### src/rtl/pattern_fsm_pkg.sv
// pattern_fsm_pkg
//   Shared definitions for the pattern_fsm detector: one-hot state
//   constants, the 2-bit encoded state codes exposed on state_out, the
//   encode helper, and the supported range of the pattern length.
//   Ports: none (package).
package pattern_fsm_pkg;

  localparam int LEN_MIN = 2;
  localparam int LEN_MAX = 16;

  localparam logic [3:0] ST_IDLE  = 4'b0001;
  localparam logic [3:0] ST_FILL  = 4'b0010;
  localparam logic [3:0] ST_ARMED = 4'b0100;
  localparam logic [3:0] ST_HIT   = 4'b1000;

  localparam logic [1:0] ENC_IDLE  = 2'd0;
  localparam logic [1:0] ENC_FILL  = 2'd1;
  localparam logic [1:0] ENC_ARMED = 2'd2;
  localparam logic [1:0] ENC_HIT   = 2'd3;

  // Non-one-hot values report as IDLE; the FSM recovers from them on the
  // next edge anyway.
  function automatic logic [1:0] encode_state(input logic [3:0] st);
    logic [1:0] code;
    case (st)
      ST_FILL:  code = ENC_FILL;
      ST_ARMED: code = ENC_ARMED;
      ST_HIT:   code = ENC_HIT;
      default:  code = ENC_IDLE;
    endcase
    return code;
  endfunction

endpackage

### src/rtl/pattern_fsm_window.sv
// pattern_fsm_window
//   Serial window of the detector: LEN-bit shift register (new bit into
//   the LSB), saturating fill counter and the look-ahead pattern compare.
//   Ports:
//     clk, reset_n   clock, asynchronous active-low reset
//     clr            synchronous clear of window and fill (wins over shift)
//     shift          accept bit_in into the window
//     bit_in         serial data bit
//     fill           number of valid bits in the window, 0..LEN
//     hit_next       window would equal PATTERN after shifting bit_in
//     full_next      window holds LEN bits once bit_in is shifted in
//     fill_bad       fill register holds a value above LEN
module pattern_fsm_window
  import pattern_fsm_pkg::*;
#(
  parameter int             LEN     = 4,
  parameter logic [LEN-1:0] PATTERN = '0,
  localparam int            FW      = $clog2(LEN + 1)
) (
  input  logic          clk,
  input  logic          reset_n,
  input  logic          clr,
  input  logic          shift,
  input  logic          bit_in,
  output logic [FW-1:0] fill,
  output logic          hit_next,
  output logic          full_next,
  output logic          fill_bad
);

  logic [LEN-1:0] window;
  logic [LEN-1:0] shifted;

  // The compare looks at the window as it will be after this bit, so the
  // FSM can enter HIT on the same edge the last pattern bit is accepted.
  assign shifted   = {window[LEN-2:0], bit_in};
  assign hit_next  = (shifted == PATTERN);
  assign full_next = (fill >= FW'(LEN - 1));
  assign fill_bad  = (fill > FW'(LEN));

  // Fill saturates at LEN so that ARMED/HIT keep sliding the window.
  always_ff @(posedge clk or negedge reset_n) begin
    if (!reset_n) begin
      window <= '0;
      fill   <= '0;
    end else if (clr) begin
      window <= '0;
      fill   <= '0;
    end else if (shift) begin
      window <= shifted;
      if (fill < FW'(LEN)) fill <= fill + 1'b1;
    end
  end

endmodule

### src/rtl/pattern_fsm.sv
// pattern_fsm
//   Safe serial pattern detector. Samples data_in when en && data_valid,
//   detects the LEN-bit PATTERN (MSB first) and holds match high while in
//   HIT. One-hot state register with recovery to IDLE on illegal values.
//   Optional saturating hit counter, enabled by defining PATTERN_FSM_CNT_EN;
//   without it match_cnt is tied to 0 and clear only restarts the window.
//   Ports:
//     clk, reset_n   clock, asynchronous active-low reset
//     en             detector enable, low forces IDLE
//     clear          synchronous restart of window (and counter)
//     data_valid     qualifies data_in
//     data_in        serial bit
//     match          high while state is HIT
//     state_out      encoded state IDLE=0 FILL=1 ARMED=2 HIT=3
//     fill           bits currently in the window
//     match_cnt      saturating hit count
//     illegal        one-cycle pulse on illegal-state recovery
module pattern_fsm
  import pattern_fsm_pkg::*;
#(
  parameter int             LEN     = 4,
  parameter logic [LEN-1:0] PATTERN = 4'b1011,
  parameter bit             OVERLAP = 1'b1,
  parameter int             CNT_W   = 8,
  localparam int            FW      = $clog2(LEN + 1)
) (
  input  logic             clk,
  input  logic             reset_n,
  input  logic             en,
  input  logic             clear,
  input  logic             data_valid,
  input  logic             data_in,
  output logic             match,
  output logic [1:0]       state_out,
  output logic [FW-1:0]    fill,
  output logic [CNT_W-1:0] match_cnt,
  output logic             illegal
);

  logic [3:0] state_q, state_d;
  logic       illegal_q, illegal_d;
  logic       win_clr, win_shift;
  logic       cnt_inc, cnt_clr;
  logic       hit_next, full_next, fill_bad;

  pattern_fsm_window #(
    .LEN     (LEN),
    .PATTERN (PATTERN)
  ) u_window (
    .clk       (clk),
    .reset_n   (reset_n),
    .clr       (win_clr),
    .shift     (win_shift),
    .bit_in    (data_in),
    .fill      (fill),
    .hit_next  (hit_next),
    .full_next (full_next),
    .fill_bad  (fill_bad)
  );

  // Next-state logic. Priority: illegal recovery, enable low, clear, then
  // the normal per-state behaviour. In non-overlap mode the hitting bit
  // clears the window instead of shifting it in, so the next search starts
  // from an empty window.
  always_comb begin
    state_d   = state_q;
    illegal_d = 1'b0;
    win_clr   = 1'b0;
    win_shift = 1'b0;
    cnt_inc   = 1'b0;
    cnt_clr   = 1'b0;
    if (!$onehot(state_q) || fill_bad) begin
      state_d   = ST_IDLE;
      win_clr   = 1'b1;
      illegal_d = 1'b1;
    end else if (!en) begin
      state_d = ST_IDLE;
      win_clr = 1'b1;
      cnt_clr = clear;
    end else if (clear) begin
      state_d = ST_FILL;
      win_clr = 1'b1;
      cnt_clr = 1'b1;
    end else begin
      case (state_q)
        ST_IDLE: begin
          win_clr = 1'b1;
          state_d = ST_FILL;
        end
        ST_FILL: begin
          if (data_valid) begin
            win_shift = 1'b1;
            if (full_next) begin
              if (hit_next) begin
                state_d = ST_HIT;
                cnt_inc = 1'b1;
                win_clr = !OVERLAP;
              end else begin
                state_d = ST_ARMED;
              end
            end
          end
        end
        ST_ARMED, ST_HIT: begin
          if (state_q == ST_HIT && !OVERLAP) begin
            state_d   = ST_FILL;
            win_shift = data_valid;
          end else if (data_valid) begin
            win_shift = 1'b1;
            if (hit_next) begin
              state_d = ST_HIT;
              cnt_inc = 1'b1;
              win_clr = !OVERLAP;
            end else begin
              state_d = ST_ARMED;
            end
          end else begin
            state_d = ST_ARMED;
          end
        end
        default: state_d = ST_IDLE;
      endcase
    end
  end

  always_ff @(posedge clk or negedge reset_n) begin
    if (!reset_n) begin
      state_q   <= ST_IDLE;
      illegal_q <= 1'b0;
    end else begin
      state_q   <= state_d;
      illegal_q <= illegal_d;
    end
  end

  // Outputs are decoded straight from registers only.
  assign match     = (state_q == ST_HIT);
  assign state_out = encode_state(state_q);
  assign illegal   = illegal_q;

`ifdef PATTERN_FSM_CNT_EN
  logic [CNT_W-1:0] cnt_q;

  // Saturating hit counter; stops at all-ones rather than wrapping.
  always_ff @(posedge clk or negedge reset_n) begin
    if (!reset_n) begin
      cnt_q <= '0;
    end else if (cnt_clr) begin
      cnt_q <= '0;
    end else if (cnt_inc && (cnt_q != '1)) begin
      cnt_q <= cnt_q + 1'b1;
    end
  end

  assign match_cnt = cnt_q;
`else
  logic unused_cnt;
  assign unused_cnt = cnt_inc | cnt_clr;
  assign match_cnt  = '0;
`endif

endmodule
### config.mk
export PLATFORM = asap7
export DESIGN_NAME = pattern_fsm
export DESIGN_NICKNAME = d
export VERILOG_FILES = /design/src/rtl/pattern_fsm_pkg.sv /design/src/rtl/pattern_fsm_window.sv /design/src/rtl/pattern_fsm.sv
export SDC_FILE = /design/constraint.sdc
export NUM_CORES = 1
export LEC_CHECK = 0
export ABC_AREA = 1
export BUFFER_PORTS_ARGS = -buffer_cell BUFx2_ASAP7_75t_R
export CORE_MARGIN = 1.2
export CORE_UTILIZATION = 45
export CORNER = TC
export DETAILED_ROUTE_END_ITERATION = 10
export PLACE_DENSITY = 0.69
export SLEW_MARGIN = 20
export SYNTH_ARGS = -nofsm -noshare
export SYNTH_HDL_FRONTEND = slang
export SYNTH_SLANG_ARGS = --single-unit
### constraint.sdc
# times in ps, capacitances in fF
create_clock -name clk -period 360 [get_ports clk]
set_input_delay 36 -clock clk [delete_from_list [all_inputs] [get_ports clk]]
set_output_delay 36 -clock clk [all_outputs]
set_load 2 [all_outputs]
==> results of run 1 <==
metrics by stage:
| step | util [%] | cell area [um^2] | setup slack, ps | cells |
|---|---|---|---|---|
| 3_5_place_dp | 56.8 | 14.2 | 110 | 149 |
| 3_3_place_gp | 56.8 | 14.2 | 114 | 149 |
| 2_1_floorplan | - | 12.8 | 124 | 109 |
| 6_report | 58.3 | 14.5 | 74.9 | 154 |
| 4_1_cts | 58.3 | 14.5 | 73.3 | 154 |
| 5_1_grt | 58.3 | 14.5 | 65.8 | 154 |
cells by family (layout without fill, tap and decap cells):
kind of cell    Yosys count  count (layout)
buf+inv                  26              35
other cells               2              19
xor+xnor                  3               3
flops                    11              11
simple gates             31              31
compound gates           19              19
Yosys cell counts, types with 2 or more instances:
master	count	share of area, %
NOR2x2	4	4.8
INVx4	2	1.4
INVx1	15	5.4
NOR2x1	4	2.9
NOR3x1	2	2.7
BUFx2	8	4.8
OA21x2	4	3.4
NAND2x1	11	8.0
OAI21x1	4	3.9
AO21x1	2	1.4
DFFASRHQNx1	11	34
AOI21x1	9	8.7
NAND3x1	2	2.7
NAND2x2	5	6.0
worst max-delay path by stage:
stage          startpoint            endpoint  slack (ps)  cells past startpoint
2_1_floorplan  state_q[3]    u_window.fill[1]         124                      7
3_3_place_gp   state_q[3]  u_window.window[2]         114                      7
3_5_place_dp   state_q[3]    u_window.fill[1]         110                      7
4_1_cts        state_q[1]        state_out[0]          73                      5
5_1_grt        state_q[1]        state_out[0]          66                      5
6_report       state_q[1]        state_out[0]          75                      5
flip-flops by register name (all words and copies together) (netlist names):
name and cells:
u_window.window 3, state_q 4, u_window.fill 3, illegal 1
what timing repair did:
item | in CTS | in global routing
hold buffers | 1 | 0
setup buffers | 0 | 0
endpoints found under the hold margin | 10 | 0
area by class of cell:
cell class / instances / area [um^2] / share of cell area (%)
Sequential cell: 11 / 4.17 / 28.7
Tie cell: 19 / 0.831 / 5.72
Timing Repair Buffer: 13 / 0.948 / 6.52
Tap cell: 36 / 1.05 / 7.22
Clock buffer: 4 / 0.292 / 2.01
Multi-Input combinational cell: 53 / 6.36 / 43.7
Inverter: 18 / 0.889 / 6.12
routing by layer:
metal / wire length [um] / GRT usage (%)
M7: 0 / 0
M6: 0 / 0
M5: 17 / 3.14
M4: 10 / 1.49
M3: 100 / 8.92
M2: 69 / 9.44
where the power goes:
group,switching [uW],total (uW),internal [uW],leakage (uW)
registers,6.55,37.3,30.8,0.00165
clock network,12.3,23.5,11.3,0.000273
logic,41.6,62.6,21.1,0.00786
total,60.4,123,63.1,0.00977
worst reg2reg max path: cells and delay by family (launching register included):
| kind | cells | stage delay, ps |
|---|---|---|
| buffers and inverters | 2 | 24 |
| DFF | 1 | 87 |
| AOI/OAI and AO/OA | 2 | 48 |
| and+or+nand+nor | 3 | 71 |
==> out/results.ini, run 1 <==
[logic_synthesis]
avgSynthCellArea_um2 = 0.131
synth_comb_area_leader = simple AND/OR/NAND/NOR gates
synth_compound_area_share_pct = 17.4
ys_async_sr_fraction_pct = 100
yosys.area_share.adder_pct = 0
ys_ff_latch = 11
synthCells = 92
synth.distinct_cells = 23
synthSimpleGateAreaFrac_pct = 31.0
yosysWarnings = 1
syn_area_um2 = 12.1
synth-xor-area-share_pct = 4.22
seq_area_frac_synth_pct = 34.5
yosys_most_used_dff = DFFASRHQNx1

[timing]
setup_violations = 0
tns_ps = 0
finClkSkew_ps = 3.23
relSlewSlack_pct = 77.6
tightest_slew_ps = 71.5
rsz0062_at_grt = no
fmax_mhz = 3510
hold_ws_ps = 7.19
timing.final.crit_share_pct = 79.2
finalCriticalPeriod_ps = 285
hold_violations = 0
slew_violations = 0

[critical_path]
slowest_delay_ps = 86
crit_path_end_kind = primary output
path_cells = NAND2x2 -> INVx1 -> AND2x2 -> AO21x1 -> BUFx2
path_delay_family = flip-flops
r2r_start = state_q[2]
r2r-end = u_window.window[2]
crit_fanout = 4
crit_arrival_ps = 249
r2r_cells = 7
path_buf_inv = 2
required_ps = 324
rrSetupSlack_ps = 112
critPathKind = flip-flop to primary output
worst_path_max_delay_cell = DFFASRHQNx1
cp-start-kind = flip-flop

[global_routing]
first_global_vias = 786
grt_pass1_wl_um = 340
grt.overflow.total = 0
grt_max_degree = 12
grt_use_total_pct = 4.67

[power]
worst_ir_drop_vdd_uv = 4850
total_power_uw = 123
power_density_mw_per_mm2 = 8490
p_leak_uw = 0.00977

[detailed_routing]
drtPass1Iterations = 2
vias_per_cell = 5.21
wire_per_inst_um = 1.28
detail-route-antenna-nets = 0
drc = 0
vias = 802
first_iter_violations = 15
routed_wl_um = 197

[cts]
path_clk_slew_ps = 22
cts.sinks = 11
clock_tree.buffer_depth = 2
post_cts_resized = 0
cts_buffers = 3
root_buffer = BUFx2
clock_latency_ps = 41
htreeDepth = 1
cts_tree = built

[final_layout]
antenna_cells = 0
fillers = 148
final_cell_mix = 17 x BUFx2, 15 x INVx1, 11 x NAND2x1, 11 x DFFASRHQNx1, 11 x TIEHIx1
nets = 125
area_growth_pct = 20.3
drive_gt1_share_pct = 30.5
layout_commonest_cell = BUFx2

[die]
num_rows = 18
dieHeight_um = 7.58
io_pins = 21
initial_utilization_pct = 48.5
core_area_um2 = 24.9
dieArea_um2 = 57.5
die_w_um = 7.58

[placed_design]
io_buffer_count = 12
gp_congestion = 0.451
dp_hpwl_um = 166

[flow_run]
cap_violations = 0

[outcome]
status = completed

[min_path]
hold_class = input pin to asynchronous set/reset pin

No activity file was read; power rests on OpenSTA's default activity.
==> run 2, diff against run 1 <==
- ABC_AREA: 1 -> 0
- PLACE_DENSITY: 0.69 -> 0.71
- clock period: 360 -> 290 ps (I/O delays scaled with it)
==> out/results.ini, run 2 <==
[final_layout]
fillers = 108
antenna_cells = 0
final_cell_mix = 19 x BUFx2, 13 x INVx1, 11 x DFFASRHQNx1, 11 x TIEHIx1, 8 x TIELOx1
drive_gt1_share_pct = 37.9
largest_reg_flops = 4
fin_area_um2 = 12.2
reg_top3 = state_q (4), u_window.fill (3), u_window.window (3)
nets = 110
largest-register = state_q
layout_commonest_cell = BUFx2
area_growth_pct = 22.8

[logic_synthesis]
synth_top_cell_area_share_pct = 41.8
ys_ff_latch = 11
yosys.area.top_type = DFFASRHQNx1
seq_area_frac_synth_pct = 41.8
yosysWarnings = 1
ys_async_sr_fraction_pct = 100
yosys_most_used_dff = DFFASRHQNx1
synthCells = 76
synth_most_common_cell = INVx1
syn_area_um2 = 9.97
yosys-top-cells-count = 13 x INVx1, 11 x DFFASRHQNx1, 8 x BUFx2
synth.distinct_cells = 25
avgSynthCellArea_um2 = 0.131
synthTopCellsByArea = DFFASRHQNx1 42%, OA211x2 8.2%, BUFx2 5.8%

[detailed_routing]
detail-route-antenna-nets = 0
vias = 686
wire_per_inst_um = 1.23
first_iter_violations = 4
wl_m2_um = 51
drtPass1Iterations = 2
drc = 0
m4WireLength_um = 19
routed_wl_um = 166
route.m3.wl_um = 83
vias_per_cell = 5.08

[power]
swShare_pct = 38.0
switchingPower_uw = 47.9
sequentialPowerShare_pct = 36.6
internal_power_uw = 78.0
p_leak_uw = 0.00862
worst_ir_drop_vdd_uv = 4060
comb_power_share_pct = 41.0
power_density_mw_per_mm2 = 10300
clkPwrFrac_pct = 22.4

[timing]
rsz0062_at_grt = no
fmax_mhz = 3870
hold_violations = 0
slew_violations = 0
tightest_slew_ps = 57.2
hold_ws_ps = 15.9
setup_violations = 0
fin_ws_ps = 31.9
tns_ps = 0
finClkSkew_ps = 2.24
relSlewSlack_pct = 82.1
finalCriticalPeriod_ps = 258
timing.final.crit_share_pct = 89.0

[cts]
post_cts_resized = 0
clock_latency_ps = 39
clock_tree.buffer_depth = 2
cts_setup_buffers = 0
cts_buffers = 3
path_clk_slew_ps = 20
holdBufCountCts = 1
cts_tree = built
htreeDepth = 1
cts.sinks = 11
root_buffer = BUFx2

[die]
die_w_um = 7.11
num_rows = 16
core_area_um2 = 20.1
dieArea_um2 = 50.5
initial_utilization_pct = 49.7
dieHeight_um = 7.11
io_pins = 21

[global_routing]
grt_max_degree = 12
first_global_vias = 674
grt.overflow.total = 0
grt_use_total_pct = 4.49
grt_pass1_wl_um = 278

[min_path]
hold-path-cell-count = 3
hold_class = input pin to flip-flop

[critical_path]
required_ps = 313
rrSetupSlack_ps = 32
crit_fanout = 9
path_depth = 5
r2r-end = u_window.fill[0]
r2r_start = state_q[2]
cp-start-kind = flip-flop
crit_path_end = u_window.fill[0]
r2r_cells = 5
worst_path_max_delay_cell = DFFASRHQNx1
crit_path_end_kind = flip-flop
path_buf_inv = 0
path_cells = XOR2x1 -> AND3x1 -> OA21x2 -> AND3x1 -> OA21x2
crit_arrival_ps = 281
crit_start = state_q[2]
slowest_delay_ps = 75
critPathKind = flip-flop to flip-flop
path_delay_family = flip-flops

[placed_design]
io_buffer_count = 12
gp_congestion = 0.464
postPlaceCellArea_um2 = 11.7
dp_hpwl_um = 140
place_ws_ps = 37.4

[flow_run]
cap_violations = 0

[outcome]
status = completed

## run 2: changes by cell type after synthesis, moves of 3 or more
cell | previous run | this run
NAND2x2 | 5 | 1
AOI21x1 | 9 | 1
OAI21x1 | 4 | 1
NOR2x2 | 4 | 0
OA211x2 | 0 | 7
NAND2x1 | 11 | 6
## run 2: metrics by stage
step / instances / power, uW / utilization (%)
floorplan: 93 / 91.4 / -
CTS: 133 / 126 / 60.3
global placement: 128 / 97.2 / 58.5
global route: 135 / 132 / 61.0
finish: 135 / 126 / 61.0
detailed placement: 128 / 98.0 / 58.5
## run 2: worst min-delay path: stages
cell	delay, ps
BUFx2	13
BUFx2	18
NAND2x2	10
## run 2: layout make-up
class / count / area, um^2 / share of cell area, %
multi-input combinational: 40 / 4.27 / 34.9
inverter: 13 / 0.569 / 4.64
clock buffer: 4 / 0.292 / 2.38
timing repair buffer: 16 / 1.18 / 9.64
tap: 32 / 0.933 / 7.62
sequential: 11 / 4.17 / 34.0
tie: 19 / 0.831 / 6.79
## run 2: worst min path at each step
stage / slack, ps / endpoint / startpoint
global placement: 33 / u_window.window[1] / reset_n
CTS: 0.2 / u_window.window[1] / reset_n
finish: 16 / state_q[0] / en
detailed placement: 33 / u_window.window[1] / reset_n
floorplan: 2 / state_q[0] / reset_n
global route: 15 / state_q[0] / en
## run 2: layer usage
| metal | track usage [%] | vias to the layer above | part of all wire [%] |
|---|---|---|---|
| M7 | 0 | - | 0 |
| M3 | 9.32 | 45 | 50 |
| M5 | 2.39 | 0 | 6.0 |
| M2 | 7.90 | 354 | 31 |
| M4 | 2.33 | 16 | 11 |
| M6 | 0 | 0 | 0 |
| M1 | - | 271 | - |
## run 2: logic make-up (layout without fill, tap and decap cells)
group	count (synthesis)	after routing	share of synthesized area, %
buf+inv	23	33	14.5
simple gates	22	22	20.8
xor+xnor	3	3	4.97
flops	11	11	41.8
other cells	2	19	0.877
compound gates	15	15	17.1
## run 2: power groups by stage
stage	sequential, uW	clock [uW]	combinational (uW)
finish	46.0	28.2	51.7
detailed placement	46.9	0	51.1
global route	46.7	30.5	55.0
CTS	45.9	28.8	51.5
global placement	46.5	0	50.7
floorplan	45.6	0	45.9
==> run 3, diff against run 2 <==
- SYNTH_HIERARCHICAL: not set -> 1
- SYNTH_MINIMUM_KEEP_SIZE: not set -> 0
==> out/results.ini, run 3 <==
[outcome]
status = completed

[final_layout]
largest-register = state_q
reg_top3 = state_q (4), u_window/fill (3), u_window/window (3)
drive_gt1_share_pct = 45.0
largest_reg_flops = 4
layout_commonest_cell = BUFx2
nets = 116
antenna_cells = 0
area_growth_pct = 31.1
final_cell_mix = 17 x BUFx2, 11 x DFFASRHQNx1, 11 x TIEHIx1

[detailed_routing]
vias = 713
wl_m2_um = 63
route.m3.wl_um = 82
routed_wl_um = 175
drtPass1Iterations = 2
vias_per_cell = 4.99
m4WireLength_um = 18
wire_per_inst_um = 1.22
drc = 0
first_iter_violations = 11
detail-route-antenna-nets = 0

[critical_path]
path_cells = XNOR2x1 -> NOR3x2 -> OA31x2 -> AND3x4 -> NAND2x2 -> OR3x1 -> AND3x2
path_buf_inv = 0
crit_fanout = 6
r2r_start = state_q[2]
cp-start-kind = flip-flop
required_ps = 313
slowest_delay_ps = 80
crit_arrival_ps = 306
path_delay_family = simple AND/OR/NAND/NOR gates
worst_path_max_delay_cell = DFFASRHQNx1
crit_path_end_kind = flip-flop
critPathKind = flip-flop to flip-flop
crit_start = state_q[2]

[logic_synthesis]
synth.distinct_cells = 27
yosysWarnings = 33
syn_area_um2 = 10.3
yosys.area.top_type = DFFASRHQNx1
yosys_most_used_dff = DFFASRHQNx1
avgSynthCellArea_um2 = 0.135
ys_async_sr_fraction_pct = 100
synth_most_common_cell = DFFASRHQNx1
seq_area_frac_synth_pct = 40.7
synthTopCellsByArea = DFFASRHQNx1 41%, NAND2x1 6.0%, BUFx2 5.7%
ys_ff_latch = 11
synth_top_cell_area_share_pct = 40.7
yosys-top-cells-count = 11 x DFFASRHQNx1, 8 x BUFx2, 8 x INVx1
synthCells = 76

[timing]
hold_violations = 0
relSlewSlack_pct = 81.6
hold_ws_ps = 1.10
finClkSkew_ps = 2.37
setup_violations = 0
slew_violations = 0
tightest_slew_ps = 58.8
finalCriticalPeriod_ps = 283
fmax_mhz = 3540
fin_ws_ps = 7.35
rsz0062_at_grt = no
timing.final.crit_share_pct = 97.5

[cts]
path_clk_slew_ps = 21
root_buffer = BUFx2
htreeDepth = 1
clock_tree.buffer_depth = 2
cts.sinks = 11
cts_buffers = 3
cts_tree = built
clock_latency_ps = 40

[placed_design]
place_ws_ps = 8.16
io_buffer_count = 12
dp_hpwl_um = 148
gp_congestion = 0.470

[min_path]
hold_class = input pin to asynchronous set/reset pin

[power]
power_density_mw_per_mm2 = 11300
p_leak_uw = 0.0101
worst_ir_drop_vdd_uv = 4790

[die]
dieArea_um2 = 51.4
die_w_um = 7.17
num_rows = 17
initial_utilization_pct = 47.5
io_pins = 21
dieHeight_um = 7.17
core_area_um2 = 21.6

[global_routing]
grt_use_total_pct = 4.60
grt_max_degree = 12
first_global_vias = 726
grt.overflow.total = 0
grt_pass1_wl_um = 299

[flow_run]
cap_violations = 0

==> run 3: cells by family after synthesis <==
group                  synth area share (%)
buffers and inverters                  12.7
AND/OR/NAND/NOR                        29.7
AO/OA/AOI/OAI                          10.7
flip-flops                             40.7
XOR/XNOR                               4.98
other                                  1.28
==> run 3: where the power goes <==
part	leakage, uW	internal (uW)	total, uW	switching, uW
registers	0.00165	40.7	47.5	6.82
logic	0.00822	33.9	75.7	41.8
clock network	0.000273	14.0	28.7	14.8
total	0.0101	88.6	152	63.4
==> run 3: layout make-up <==
type | count | area, um^2
Fill cell | 136 | 8.12
Multi-Input combinational cell | 40 | 4.77
Sequential cell | 11 | 4.17
Timing Repair Buffer | 21 | 1.65
Tap cell | 34 | 0.991
Tie cell | 19 | 0.831
Inverter | 14 | 0.744
Clock buffer | 4 | 0.292
==> run 3: what timing repair did <==
| action | 4_1_cts | 5_1_grt |
|---|---|---|
| setup buffers | 0 | 2 |
| hold buffers | 1 | 0 |
| endpoints found under the setup margin | 0 | 5 |
| hold endpoints to repair | 11 | 0 |
| gates resized for setup | 0 | 1 |
==> run 3: layer usage <==
metal	part of all wire, %	vias up	GRT usage [%]
M7	0	-	0
M6	0	0	0
M5	5.7	0	2.12
M4	10	15	2.40
M3	47	42	8.77
M2	36	373	9.39
M1	-	283	-
==> run 3: stage by stage <==
step | instances | cell area (um^2) | util [%] | setup TNS, ps | total power (uW)
final | 143 | 13.4 | 62.3 | 0 | 152
after global routing | 143 | 13.4 | 62.3 | 0 | 159
after floorplan | 92 | 11.1 | - | -0.442 | 104
after detailed placement | 136 | 12.9 | 59.8 | 0 | 124
after CTS | 141 | 13.3 | 61.5 | 0 | 152
after global placement | 136 | 12.9 | 59.8 | 0 | 123
==> run 3: final timing paths <==
| kind | endpoint | slack (ps) | depth (start not counted) |
|---|---|---|---|
| max in group asynchronous | state_q[0] | 253 | 2 |
| setup / recovery | u_window/fill[1] | 7 | 7 |
| min in group clk | state_q[3] | 20 | 2 |
| hold / removal | u_window/fill[2] | 1 | 2 |
| hold reg to reg | u_window/window[2] | 81 | 2 |
| setup reg to reg | u_window/fill[1] | 7 | 7 |
